`config.mk`:
```
export PLATFORM = ihp-sg13g2
export DESIGN_NAME = bit_serializer
export DESIGN_NICKNAME = d
export VERILOG_FILES = /design/src/rtl/ser_pkg.sv /design/src/rtl/bit_serializer.sv
export SDC_FILE = /design/constraint.sdc
export NUM_CORES = 1
export LEC_CHECK = 0
export ABC_CLOCK_PERIOD_IN_PS = 1400
export BUFFER_PORTS_ARGS = -buffer_cell sg13g2_buf_4
export CORE_UTILIZATION = 45
export DETAILED_ROUTE_END_ITERATION = 16
export HOLD_SLACK_MARGIN = 0.06
export PLACE_DENSITY = 0.69
export SKIP_LAST_GASP = 1
export SLEW_MARGIN = 20
export SYNTH_ARGS = -nofsm -noshare
export SYNTH_HDL_FRONTEND = slang
export SYNTH_SLANG_ARGS = --single-unit
```
`constraint.sdc`:
```
create_clock -name clk -period 1.4 [get_ports clk]
set_input_delay 0.21 -clock clk [delete_from_list [all_inputs] [get_ports clk]]
set_output_delay 0.21 -clock clk [all_outputs]
set_load 0.005 [all_outputs]
```
`src/rtl/ser_pkg.sv`:
```
// Shared types and constants for the bit serializer feeding the serial sequence detector.
package ser_pkg;

    localparam int unsigned SER_WIDTH = 16;
    localparam logic [15:0] SER_TEST_WORD = 16'h5772;

    typedef enum logic [1:0] {
        IDLE   = 2'd0,
        SHIFT  = 2'd1,
        PARITY = 2'd2
    } ser_state_e;

endpackage

```
`src/rtl/bit_serializer.sv`:
```
// Parallel-in, LSB-first serial-out shifter with valid/ready load and stallable advance.
// Optional even-parity trailer bit when SER_PARITY_EN is defined.
module bit_serializer
    import ser_pkg::*;
#(
    parameter int unsigned WIDTH = SER_WIDTH,
`ifdef SER_PARITY_EN
    parameter int unsigned IDX_W = $clog2(WIDTH + 1)
`else
    parameter int unsigned IDX_W = $clog2(WIDTH)
`endif
) (
    input  logic             clk,
    input  logic             rst,
    input  logic             load_valid,
    input  logic [WIDTH-1:0] load_data,
    output logic             load_ready,
    input  logic             ser_en,
    output logic             ser_out,
    output logic             ser_valid,
    output logic [IDX_W-1:0] bit_idx,
    output logic             done
);

    ser_state_e       state_q;
    ser_state_e       state_d;
    logic [WIDTH-1:0] shreg;
    logic             load_accept;
    logic             shift_en;
    logic             word_end;
    logic             last_data_bit;
`ifdef SER_PARITY_EN
    logic             par_q;
`endif

    assign last_data_bit = (bit_idx == IDX_W'(WIDTH - 1));

    // State register
    always_ff @(posedge clk) begin
        if (rst) begin
            state_q <= IDLE;
        end else begin
            state_q <= state_d;
        end
    end

    // Next state, handshake and serial outputs decoded from the current state
    always_comb begin
        state_d     = state_q;
        load_accept = 1'b0;
        shift_en    = 1'b0;
        word_end    = 1'b0;
        load_ready  = 1'b0;
        ser_valid   = 1'b0;
        ser_out     = 1'b0;
        case (state_q)
            IDLE: begin
                load_ready = 1'b1;
                if (load_valid) begin
                    load_accept = 1'b1;
                    state_d     = SHIFT;
                end
            end
            SHIFT: begin
                ser_valid = 1'b1;
                ser_out   = shreg[0];
                shift_en  = ser_en;
                if (ser_en && last_data_bit) begin
`ifdef SER_PARITY_EN
                    state_d  = PARITY;
`else
                    state_d  = IDLE;
                    word_end = 1'b1;
`endif
                end
            end
`ifdef SER_PARITY_EN
            PARITY: begin
                ser_valid = 1'b1;
                ser_out   = par_q;
                if (ser_en) begin
                    state_d  = IDLE;
                    word_end = 1'b1;
                end
            end
`endif
            default: begin
                state_d = IDLE;
            end
        endcase
    end

    // Shift register, bit index and registered done pulse
    always_ff @(posedge clk) begin
        if (rst) begin
            shreg   <= '0;
            bit_idx <= '0;
            done    <= 1'b0;
        end else begin
            done <= word_end;
            if (load_accept) begin
                shreg   <= load_data;
                bit_idx <= '0;
            end else if (shift_en) begin
                shreg   <= {1'b0, shreg[WIDTH-1:1]};
                bit_idx <= bit_idx + IDX_W'(1);
            end
            // The index wraps to zero once the whole frame has been consumed
            if (word_end) begin
                bit_idx <= '0;
            end
        end
    end

`ifdef SER_PARITY_EN
    // Parity of the accepted word, captured once so later load_data changes are ignored
    always_ff @(posedge clk) begin
        if (rst) begin
            par_q <= 1'b0;
        end else if (load_accept) begin
            par_q <= ^load_data;
        end
    end
`endif

endmodule

```
`ihp-sg13g2_excerpts/config.mk`:
```
# Excerpt of ihp-sg13g2/config.mk
# The design's config.mk overrides what is set with ?=.
export DONT_USE_CELLS += \
sg13g2_lgcp_1 \
sg13g2_sighold \
sg13g2_slgcp_1 \
sg13g2_dfrbp_2
export MIN_ROUTING_LAYER    ?= Metal2
export MAX_ROUTING_LAYER    ?= Metal5
```
`ihp-sg13g2_excerpts/tech.lef`:
```
# Excerpt of ihp-sg13g2/lef/sg13g2_tech.lef
LAYER Metal2
  TYPE ROUTING ;
  DIRECTION VERTICAL ;
  PITCH 0.48 ;
  WIDTH 0.20 ;
END Metal2
LAYER Metal3
  TYPE ROUTING ;
  DIRECTION HORIZONTAL ;
  PITCH 0.42 ;
  WIDTH 0.20 ;
END Metal3
LAYER Metal4
  TYPE ROUTING ;
  DIRECTION VERTICAL ;
  PITCH 0.48 ;
  WIDTH 0.20 ;
END Metal4
LAYER Metal5
  TYPE ROUTING ;
  DIRECTION HORIZONTAL ;
  PITCH 0.42 ;
  WIDTH 0.20 ;
END Metal5
# Excerpt of ihp-sg13g2/lef/sg13g2_stdcell.lef
SITE CoreSite
  CLASS CORE ;
  SIZE 0.48 BY 3.78 ;
END CoreSite
```
`ihp-sg13g2_excerpts/setRC.tcl`:
```
# Excerpt of ihp-sg13g2/setRC.tcl
# Resistance in kohm and capacitance in pF, per um of wire. Final timing uses extracted values instead.
set_layer_rc -layer Metal2 -resistance 2.53519E-03 -capacitance 1.69121E-04
set_layer_rc -layer Metal3 -resistance 1.54329E-03 -capacitance 1.82832E-04
set_layer_rc -layer Metal4 -resistance 6.31424E-04 -capacitance 1.66454E-04
set_layer_rc -layer Metal5 -resistance 6.84051E-04 -capacitance 8.57431E-05
set_wire_rc -signal -resistance 2.07259E-03 -capacitance 1.73072E-04
set_wire_rc -clock -resistance 2.48603E-03 -capacitance 1.44812E-04
```
`ihp-sg13g2_excerpts/cells.lib`:
```
/* An excerpt, not the whole library; the values are those that the flow read. It holds, for a
   selection of cell families, the type with the most total area after synthesis of run 1. It also
   covers part of the worst setup path after layout of run 1. Delay tables are given for some arcs
   of that path. Other cells, attributes and tables are omitted. */
/* ihp-sg13g2/lib/sg13g2_stdcell_typ_1p20V_25C.lib */
library (sg13g2_stdcell_typ_1p20V_25C) {
  delay_model : table_lookup;
  capacitive_load_unit (1,pf);
  leakage_power_unit : "1pW";
  time_unit : "1ns";
  voltage_unit : "1V";
  nom_temperature : 25;
  nom_voltage : 1.2;
  operating_conditions (sg13g2_stdcell_typ_1p20V_25C) {
    process : 1;
    temperature : 25;
    voltage : 1.2;
  }
  lu_table_template (TIMING_DELAY_7x7ds1) {
    variable_1 : input_net_transition;
    variable_2 : total_output_net_capacitance;
  }
  cell (sg13g2_a21oi_1) {
    area : 9.072;
    cell_leakage_power : 114.477;
    pin (Y) {
      direction : "output";
      function : "!((A1*A2)+B1)";
      max_capacitance : 0.3;
    }
    pin (A1) {
      direction : "input";
      capacitance : 0.00301392;
    }
    pin (A2) {
      direction : "input";
      capacitance : 0.00304949;
    }
    pin (B1) {
      direction : "input";
      capacitance : 0.00287829;
    }
  }
  cell (sg13g2_buf_8) {
    area : 23.5872;
    cell_leakage_power : 692.69;
    pin (X) {
      direction : "output";
      function : "A";
      max_capacitance : 2.4;
    }
    pin (A) {
      direction : "input";
      capacitance : 0.00856578;
    }
  }
  cell (sg13g2_dfrbpq_1) {
    area : 48.9888;
    cell_leakage_power : 510.516;
    pin (Q) {
      direction : "output";
      function : "IQ";
      max_capacitance : 0.3;
      timing () {
        related_pin : "CLK";
        timing_sense : non_unate;
        timing_type : rising_edge;
        cell_rise (TIMING_DELAY_7x7ds1) {
          index_1 ("0.0186, 0.0966, 0.174, 0.3294, 0.6408, 1.263, 2.5074");
          index_2 ("0.001, 0.0234, 0.039, 0.0648, 0.108, 0.18, 0.3");
          values ( \
            "0.156312, 0.221556, 0.264872, 0.336742, 0.456284, 0.655461, 0.98727", \
            "0.193883, 0.259702, 0.303134, 0.374646, 0.494267, 0.693571, 1.02603", \
            "0.219552, 0.28525, 0.328671, 0.400172, 0.519756, 0.718981, 1.05283", \
            "0.258003, 0.323679, 0.367198, 0.438686, 0.558207, 0.75734, 1.0894", \
            "0.313349, 0.378983, 0.422406, 0.494019, 0.613563, 0.812697, 1.14462", \
            "0.389671, 0.455303, 0.498808, 0.570266, 0.689911, 0.889149, 1.22102", \
            "0.492522, 0.55849, 0.601935, 0.673454, 0.793027, 0.992345, 1.32417" \
          );
        }
      }
    }
    pin (CLK) {
      direction : "input";
      capacitance : 0.00276968;
    }
    pin (D) {
      direction : "input";
      capacitance : 0.00141962;
    }
    pin (RESET_B) {
      direction : "input";
      capacitance : 0.00508666;
    }
    ff (IQ,IQN) {
      clear : "RESET_B'";
      clocked_on : "CLK";
      next_state : "D";
    }
  }
  cell (sg13g2_nand3b_1) {
    area : 12.7008;
    cell_leakage_power : 134.524;
    pin (Y) {
      direction : "output";
      function : "!(!A_N*B*C)";
      max_capacitance : 0.3;
    }
    pin (A_N) {
      direction : "input";
      capacitance : 0.00222256;
    }
    pin (B) {
      direction : "input";
      capacitance : 0.00297309;
    }
    pin (C) {
      direction : "input";
      capacitance : 0.00298984;
    }
  }
  cell (sg13g2_nor3_1) {
    area : 9.072;
    pin (Y) {
      direction : "output";
      function : "!(A+B+C)";
      max_capacitance : 0.3;
      timing () {
        related_pin : "C";
        timing_sense : negative_unate;
        timing_type : combinational;
        cell_rise (TIMING_DELAY_7x7ds1) {
          index_1 ("0.0186, 0.0966, 0.174, 0.3294, 0.6408, 1.263, 2.5074");
          index_2 ("0.001, 0.0234, 0.039, 0.0648, 0.108, 0.18, 0.3");
          values ( \
            "0.05497, 0.255903, 0.392517, 0.618077, 0.995398, 1.62475, 2.67217", \
            "0.079928, 0.28532, 0.42247, 0.648649, 1.02742, 1.6559, 2.70405", \
            "0.0963977, 0.315647, 0.452484, 0.678887, 1.0568, 1.68655, 2.73439", \
            "0.11943, 0.375461, 0.516709, 0.74326, 1.12112, 1.75048, 2.79877", \
            "0.152682, 0.473243, 0.633798, 0.873176, 1.25466, 1.88333, 2.93113", \
            "0.200094, 0.611651, 0.809913, 1.09075, 1.50509, 2.14683, 3.19143", \
            "0.268871, 0.802406, 1.05985, 1.41127, 1.91209, 2.6306, 3.7215" \
          );
        }
      }
    }
    pin (A) {
      direction : "input";
      capacitance : 0.00301098;
    }
    pin (B) {
      direction : "input";
      capacitance : 0.00302226;
    }
    pin (C) {
      direction : "input";
      capacitance : 0.00289876;
    }
  }
  cell (sg13g2_o21ai_1) {
    area : 9.072;
    cell_leakage_power : 126.64;
    pin (Y) {
      direction : "output";
      function : "!((A1+A2)*B1)";
      max_capacitance : 0.3;
    }
    pin (A1) {
      direction : "input";
      capacitance : 0.00337155;
    }
    pin (A2) {
      direction : "input";
      capacitance : 0.0033406;
    }
    pin (B1) {
      direction : "input";
      capacitance : 0.00320963;
    }
  }
  cell (sg13g2_xnor2_1) {
    area : 14.5152;
    pin (Y) {
      direction : "output";
      function : "!(A^B)";
      max_capacitance : 0.3;
      timing () {
        related_pin : "B";
        timing_sense : non_unate;
        timing_type : combinational;
        cell_fall (TIMING_DELAY_7x7ds1) {
          index_1 ("0.0186, 0.0966, 0.174, 0.3294, 0.6408, 1.263, 2.5074");
          index_2 ("0.001, 0.0234, 0.039, 0.0648, 0.108, 0.18, 0.3");
          values ( \
            "0.0417193, 0.137047, 0.201079, 0.306714, 0.483506, 0.778165, 1.26886", \
            "0.0675306, 0.173567, 0.238452, 0.344595, 0.521668, 0.816716, 1.30723", \
            "0.0833229, 0.204682, 0.272579, 0.380088, 0.557519, 0.852631, 1.3439", \
            "0.103702, 0.256029, 0.332223, 0.44697, 0.62826, 0.924057, 1.41522", \
            "0.127592, 0.335639, 0.429565, 0.561897, 0.759877, 1.06631, 1.56026", \
            "0.154377, 0.452272, 0.576103, 0.743953, 0.978479, 1.3217, 1.84264", \
            "0.190643, 0.607598, 0.784516, 1.01205, 1.31491, 1.73413, 2.3301" \
          );
        }
      }
    }
    pin (A) {
      direction : "input";
      capacitance : 0.00562179;
    }
    pin (B) {
      direction : "input";
      capacitance : 0.00508831;
    }
  }
}
```
# == The excerpt's cells in the synthesized netlist of run 1 ==
# synth_cell_usage
lib_cell,n,area_um2
dfrbpq_1,22,1077.8
o21ai_1,24,217.7
nand3b_1,11,139.7
a21oi_1,15,136.1
buf_8,5,117.9
nor3_1,4,36.3
xnor2_1,1,14.5
types not in the excerpt (21),36,426.3
total,118,2166.3

# == Worst setup path after layout of run 1, arc by arc ==
# Loads are pin plus wire capacitance. Wire resistance can move a delay away from a plain table lookup.
# layout_launch
path_kind,flip-flop to flip-flop
launch_clock_arrival_ns,0.2003
# layout_arcs
lib_cell,arc,edge_in_out,wire_delay_in_ns,in_slew_ns,load_pF,cell_delay_ns
dfrbpq_1,CLK to Q,rise to rise,0.0000,0.0671,0.0218,0.2403
buf_1,A to X,rise to rise,0.0003,0.0956,0.0324,0.1736
and2_2,A to X,rise to rise,0.0003,0.1377,0.0270,0.1774
buf_1,A to X,rise to rise,0.0002,0.0727,0.0315,0.1613
xnor2_1,B to Y,rise to fall,0.0002,0.1344,0.0041,0.0907
nor3_1,C to Y,fall to rise,0.0000,0.0512,0.0036,0.0887
# layout_path_end
t_arrival_ns,1.1334
t_required_ns,1.4660
slack_ns,0.3326

==> flow_summary.yaml, run 1 <==
yosys:
  netlist_area_sq_um: 2170
  synthCells: 118
  ys_seq_area_share_pct: 49.8
  syn_area_per_cell_sq_um: 18.4
  synth.distinct_cells: 28
  ys_warn_count: 1
  ys_ff_latch: 22
sta:
  fin_worst_skew_ps: 7.81
  grt_setup_unrepaired: "no"
  max-slew-margin-rel_pct: 93.5
  fin_tns_setup_ps: 0
  fin_crit_sh_pct: 76.2
  hold_viol: 0
  fin_crit_ps: 1070
  drv_fanout: 0
  max_slew.worst_pin.slew_ps: 163
  whs_ps: 148
  fmax_mhz: 937
  setup_viol: 0
  maxSlewViolCount: 0
clock_network:
  cts_setup_buffers: 0
  clkTransAtPathRegs_ps: 70
  clock_latency_ps: 200
  clk_path_buf_depth: 2
  htree_levels: 2
  cts_buffers: 5
  ctsResizeCount: 0
  ctsHoldBuffers: 0
  root_buffer: "buf_2"
  cts_num_sinks: 22
  cts_tree: "built"
route:
  wl_per_cell_um: 20.9
  ant_nets: 0
  vias_per_cell: 5.38
  num_vias: 946
  drtPass1Iterations: 4
  wirelength_um: 3670
  drt_iter0_drc: 48
  drc_errors: 0
die:
  fp.dieW_um: 104
  dieHeight_um: 104
  start_util_pct: 48.8
  core_area_sq_um: 4440
  rows: 17
  n_tap_cell: 0
  ios: 28
  die_area_sq_um: 10900
layout:
  finalNetCount: 196
  antenna-diode-count: 0
  layout-drive-gt1-share_pct: 24.4
  fin_util_pct: 59.8
  area_growth_pct: 22.5
  n_fill_cell: 244
  fin_area_sq_um: 2650
placed_design:
  dpl_cell_area_sq_um: 2600
  detailed_place_hpwl_um: 2910
  io_buffers: 27
  gp_congestion: 0.472
global_route:
  grt_pass1_vias: 994
  grt_overflow_total: 0
  grt_start_max_net_pins: 9
  grt_pass1_wl_um: 6080
  grtUsageTotal_pct: 5.23
  antenna_found_initial: 0
setup_path:
  cp_max_fo: 7
  crit_arrival_ps: 1130
  setup.worst_path.end_class: "register"
  criticalPathCategory: "register to register"
  worst_setup_path_start_kind: "register"
  cpMostUsedCell: "buf_1"
  cpPeakStageDelay_ps: 240
  cp_cell_sequence: "buf_1 > and2_2 > buf_1 > xnor2_1 > nor3_1"
  worst_path_max_delay_cell: "dfrbpq_1"
  cp.required_ps: 1470
min_path:
  hold_path_class: "input pin to register"
run_status:
  status: "finished clean"
power_and_ir_drop:
  power_density_nw_per_um2: 474
  power.static_leakage_nw: 126
  vdd_drop_max_v: 0.00332
job:
  cap_viol_max_count: 0
-- cell families (layout without fill, tap and decap cells) --
| logic type | count (synthesis) | after routing | synth area share, % |
|---|---|---|---|
| flip-flops | 22 | 22 | 49.8 |
| buffers and inverters | 14 | 51 | 10.8 |
| AND/OR/NAND/NOR | 34 | 34 | 17.8 |
| other | 1 | 22 | 0.335 |
| multiplexers | 1 | 1 | 0.838 |
| XOR/XNOR | 3 | 3 | 2.01 |
| AO/OA/AOI/OAI | 43 | 43 | 18.5 |
-- where the power goes --
part           internal [mW]  switching, mW  total [mW]
clock                 0.0758          0.136       0.211
combinational         0.0734         0.0706       0.144
sequential             0.890         0.0141       0.904
-- worst max-delay path: cells and delay by family, from the launching register on --
kind / cells / cell delay [ps]
buffers and inverters: 2 / 330
flip-flops: 1 / 240
XOR/XNOR: 1 / 90
AND/OR/NAND/NOR: 2 / 270
-- routing by layer --
metal | track usage (%) | wire (um) | up-vias
Metal4 | 0 | 81 | 0
Metal1 | - | - | 532
Metal3 | 8.45 | 1620 | 16
Metal2 | 13.0 | 1970 | 398
Metal5 | 0 | 0 | -
-- final cells by class --
class                      instances  area [sq um]  area share (%)
tie                               22           160            6.02
multi-input combinational         81           847            31.9
sequential                        22          1080            40.6
clock inverter                     2          10.9           0.410
inverter                           3          16.3           0.615
clock buffer                       5          45.4            1.71
timing repair buffer              41           497            18.7
-- per-stage QoR --
| stage | power [mW] | instances | worst slack, ps |
|---|---|---|---|
| 2_1_floorplan | 1.03 | 139 | 662 |
| 3_3_place_gp | 1.06 | 169 | 378 |
| 3_5_place_dp | 1.06 | 169 | 354 |
| 4_1_cts | 1.27 | 176 | 323 |
| 5_1_grt | 1.31 | 176 | 215 |
| 6_report | 1.26 | 176 | 333 |
-- flip-flops by register name, indices dropped and copies added (netlist names) --
name     cells
bit_idx      4
done         1
shreg       16
state_q      1
-- Yosys cell counts (all sizes together) --
master  instances  share of area (%)
nor3            7                3.9
nor2            2                1.0
nand3b         11                6.4
nor2b           1               0.59
xnor2           1               0.67
nand2b          1               0.42
dfrbpq         22                 50
nand4           1               0.50
a22oi           3                1.5
a21oi          15                6.3
tiehi           1               0.34
mux2            1               0.84
nand3           5                2.1
o21ai          24                 10
xor2            2                1.3
nand2           3                1.3
a221oi          1               0.67
nor4            1               0.50
and2            2               0.92
inv             3               0.75
buf            11                 10
-- cells in the final DEF, fill, tap and decap left out, types with 2 or more instances in the layout --
master    netlist  routed
a21oi_1        15      15
o21ai_1        24      24
dfrbpq_1       22      22
buf_1           1      12
buf_2           2       7
buf_4           2      27
nor3_1          4       4
nand2_2         2       2
nor3_2          3       3
nor2_2          2       2
nand3_1         5       5
xor2_1          2       2
nand3b_1       11      11
a22oi_1         3       3
inv_1           3       5
tiehi           1      22
-- path summary, 6_finish.rpt --
kind | cells past startpoint | start | slack (ps) | to
hold reg to reg | 2 | shreg[0] | 310 | shreg[0]
setup / recovery | 5 | state_q[0] | 330 | bit_idx[0]
hold / removal | 2 | rst | 150 | shreg[0]
setup reg to reg | 5 | state_q[0] | 330 | bit_idx[0]
(Power assumes the default switching activity.)
==> run 2: changes to the inputs <==
--- a/config.mk
+++ b/config.mk
@@ -5,7 +5,7 @@
 export SDC_FILE = /design/constraint.sdc
 export NUM_CORES = 1
 export LEC_CHECK = 0
-export ABC_CLOCK_PERIOD_IN_PS = 1400
+export ABC_CLOCK_PERIOD_IN_PS = 1100
 export BUFFER_PORTS_ARGS = -buffer_cell sg13g2_buf_4
 export CORE_UTILIZATION = 45
 export DETAILED_ROUTE_END_ITERATION = 16
==> constraint.sdc (replaced) <==
create_clock -name clk -period 1.1 [get_ports clk]
set_input_delay 0.165 -clock clk [delete_from_list [all_inputs] [get_ports clk]]
set_output_delay 0.165 -clock clk [all_outputs]
set_load 0.005 [all_outputs]
==> run 2 against run 1 <==
Compared with the run above: first-iteration DRC count down 6.3%; via count decreased by 3.5%; sequential share of layout area decreased by 0.11 points; critical path type unchanged; critical endpoint is now shreg[15].
==> flow_summary.yaml, run 2 (synthesis gave the netlist of run 1 again) <==
sta:
  max-slew-margin-rel_pct: 91.7
  fmax_mhz: 1070
  drv_fanout: 0
  fin_worst_skew_ps: 9.85
  setup_viol: 0
  fin_crit_sh_pct: 85.0
  fin_tns_setup_ps: 0
  whs_ps: 97.2
  maxSlewViolCount: 0
  max_slew.worst_pin.slew_ps: 207
  grt_setup_unrepaired: "no"
  hold_viol: 0
  fin_crit_ps: 935
setup_path:
  cp_max_fo: 7
  criticalPathCategory: "register to register"
  r2r-start: "state_q[0]"
  r2r_end: "shreg[15]"
  rrSetupSlack_ps: 160
  cp.required_ps: 1160
  crit_path_start: "state_q[0]"
  setup.worst_path.end_class: "register"
  crit_arrival_ps: 1000
  worst_setup_path_start_kind: "register"
  reg2reg_depth: 4
route:
  top_layer: "Metal4"
  wl_metal4_um: 17
  wl_metal3_um: 1610
  drt_iter0_drc: 45
  wl_per_cell_um: 20.7
  num_vias: 913
  vias_per_cell: 5.16
  drc_errors: 0
  wl_metal2_um: 2050
  wirelength_um: 3670
  drtPass1Iterations: 4
  ant_nets: 0
layout:
  final_cell_mix: "buf_4, o21ai_1, dfrbpq_1, tiehi, a21oi_1"
  antenna-diode-count: 0
  area_growth_pct: 22.9
  finalNetCount: 197
  regMostFlops: "shreg"
  layout-drive-gt1-share_pct: 24.3
  top_regs: "shreg x16, bit_idx x4"
  largest_reg_flops: 16
  layout_commonest_cell: "buf_4"
die:
  n_tap_cell: 0
  ios: 28
  rows: 17
  dieHeight_um: 104
  die_area_sq_um: 10900
  start_util_pct: 48.8
  core_area_sq_um: 4440
  fp.dieW_um: 104
min_path:
  hold-path-endpoint: "shreg[2]"
  holdPathStages: 2
  hold_path_startpoint: "rst"
  hold_path_class: "input pin to register"
power_and_ir_drop:
  power_density_nw_per_um2: 604
  vdd_drop_max_v: 0.00322
  power.static_leakage_nw: 124
clock_network:
  cts_setup_buffers: 0
  clk_path_buf_depth: 2
  clkTransAtPathRegs_ps: 70
  cts_buffers: 5
  clock_latency_ps: 210
  htree_levels: 2
  cts_tree: "built"
  root_buffer: "buf_2"
  cts_num_sinks: 22
placed_design:
  detailed_place_hpwl_um: 2900
  io_buffers: 27
  gp_congestion: 0.467
global_route:
  grt_start_max_net_pins: 9
  antenna_found_initial: 0
  grt_pass1_vias: 1007
  grt_pass1_wl_um: 6120
  grt_overflow_total: 0
  grtUsageTotal_pct: 5.37
job:
  cap_viol_max_count: 0
run_status:
  status: "finished clean"
[run 2: worst max-delay path, cell delays in order, from the launching register on]
cell	delay [ps]
dfrbpq_1	230
nand2b_1	180
buf_1	150
nand2_1	70
a221oi_1	160
[run 2: metal layers]
| layer | GRT usage (%) | vias to the layer above |
|---|---|---|
| Metal5 | 0 | - |
| Metal4 | 0 | 0 |
| Metal3 | 8.48 | 9 |
| Metal1 | - | 535 |
| Metal2 | 13.6 | 369 |
[run 2: final cells by class]
class / instances / area, sq um
clock inverter: 2 / 10.9
clock buffer: 5 / 45.4
inverter: 3 / 16.3
fill: 241 / 1780
multi-input combinational: 81 / 847
sequential: 22 / 1080
tie: 22 / 160
timing repair buffer: 42 / 504
[run 2: worst max path at each step]
stage | endpoint | cells past startpoint
finish | shreg[15] | 4
floorplan | bit_idx[3] | 4
detailed placement | shreg[15] | 4
CTS | ser_out | 3
global route | shreg[15] | 4
global placement | shreg[6] | 5
[run 2: through the flow]
step / util [%] / instances / setup slack, ps / total power, mW / cell area (sq um)
after CTS: 59.9 / 177 / 91.5 / 1.61 / 2660
after global routing: 59.9 / 177 / 46.5 / 1.68 / 2660
after global placement: 58.6 / 170 / 207 / 1.35 / 2600
after floorplan: - / 139 / 362 / 1.30 / 2320
after detailed placement: 58.6 / 170 / 177 / 1.35 / 2600
final: 59.9 / 177 / 165 / 1.61 / 2660
[run 2: timing repair]
action	CTS	global route
endpoints found under the hold margin	0	0
resized for setup	0	1
setup endpoints to repair	0	1
hold buffers	0	0
[run 2: power breakdown]
part           total, mW  internal [mW]  switching (mW)
Sequential          1.15           1.13          0.0184
Combinational      0.184         0.0941          0.0896
Clock              0.272         0.0965           0.176
Total               1.61           1.32           0.283
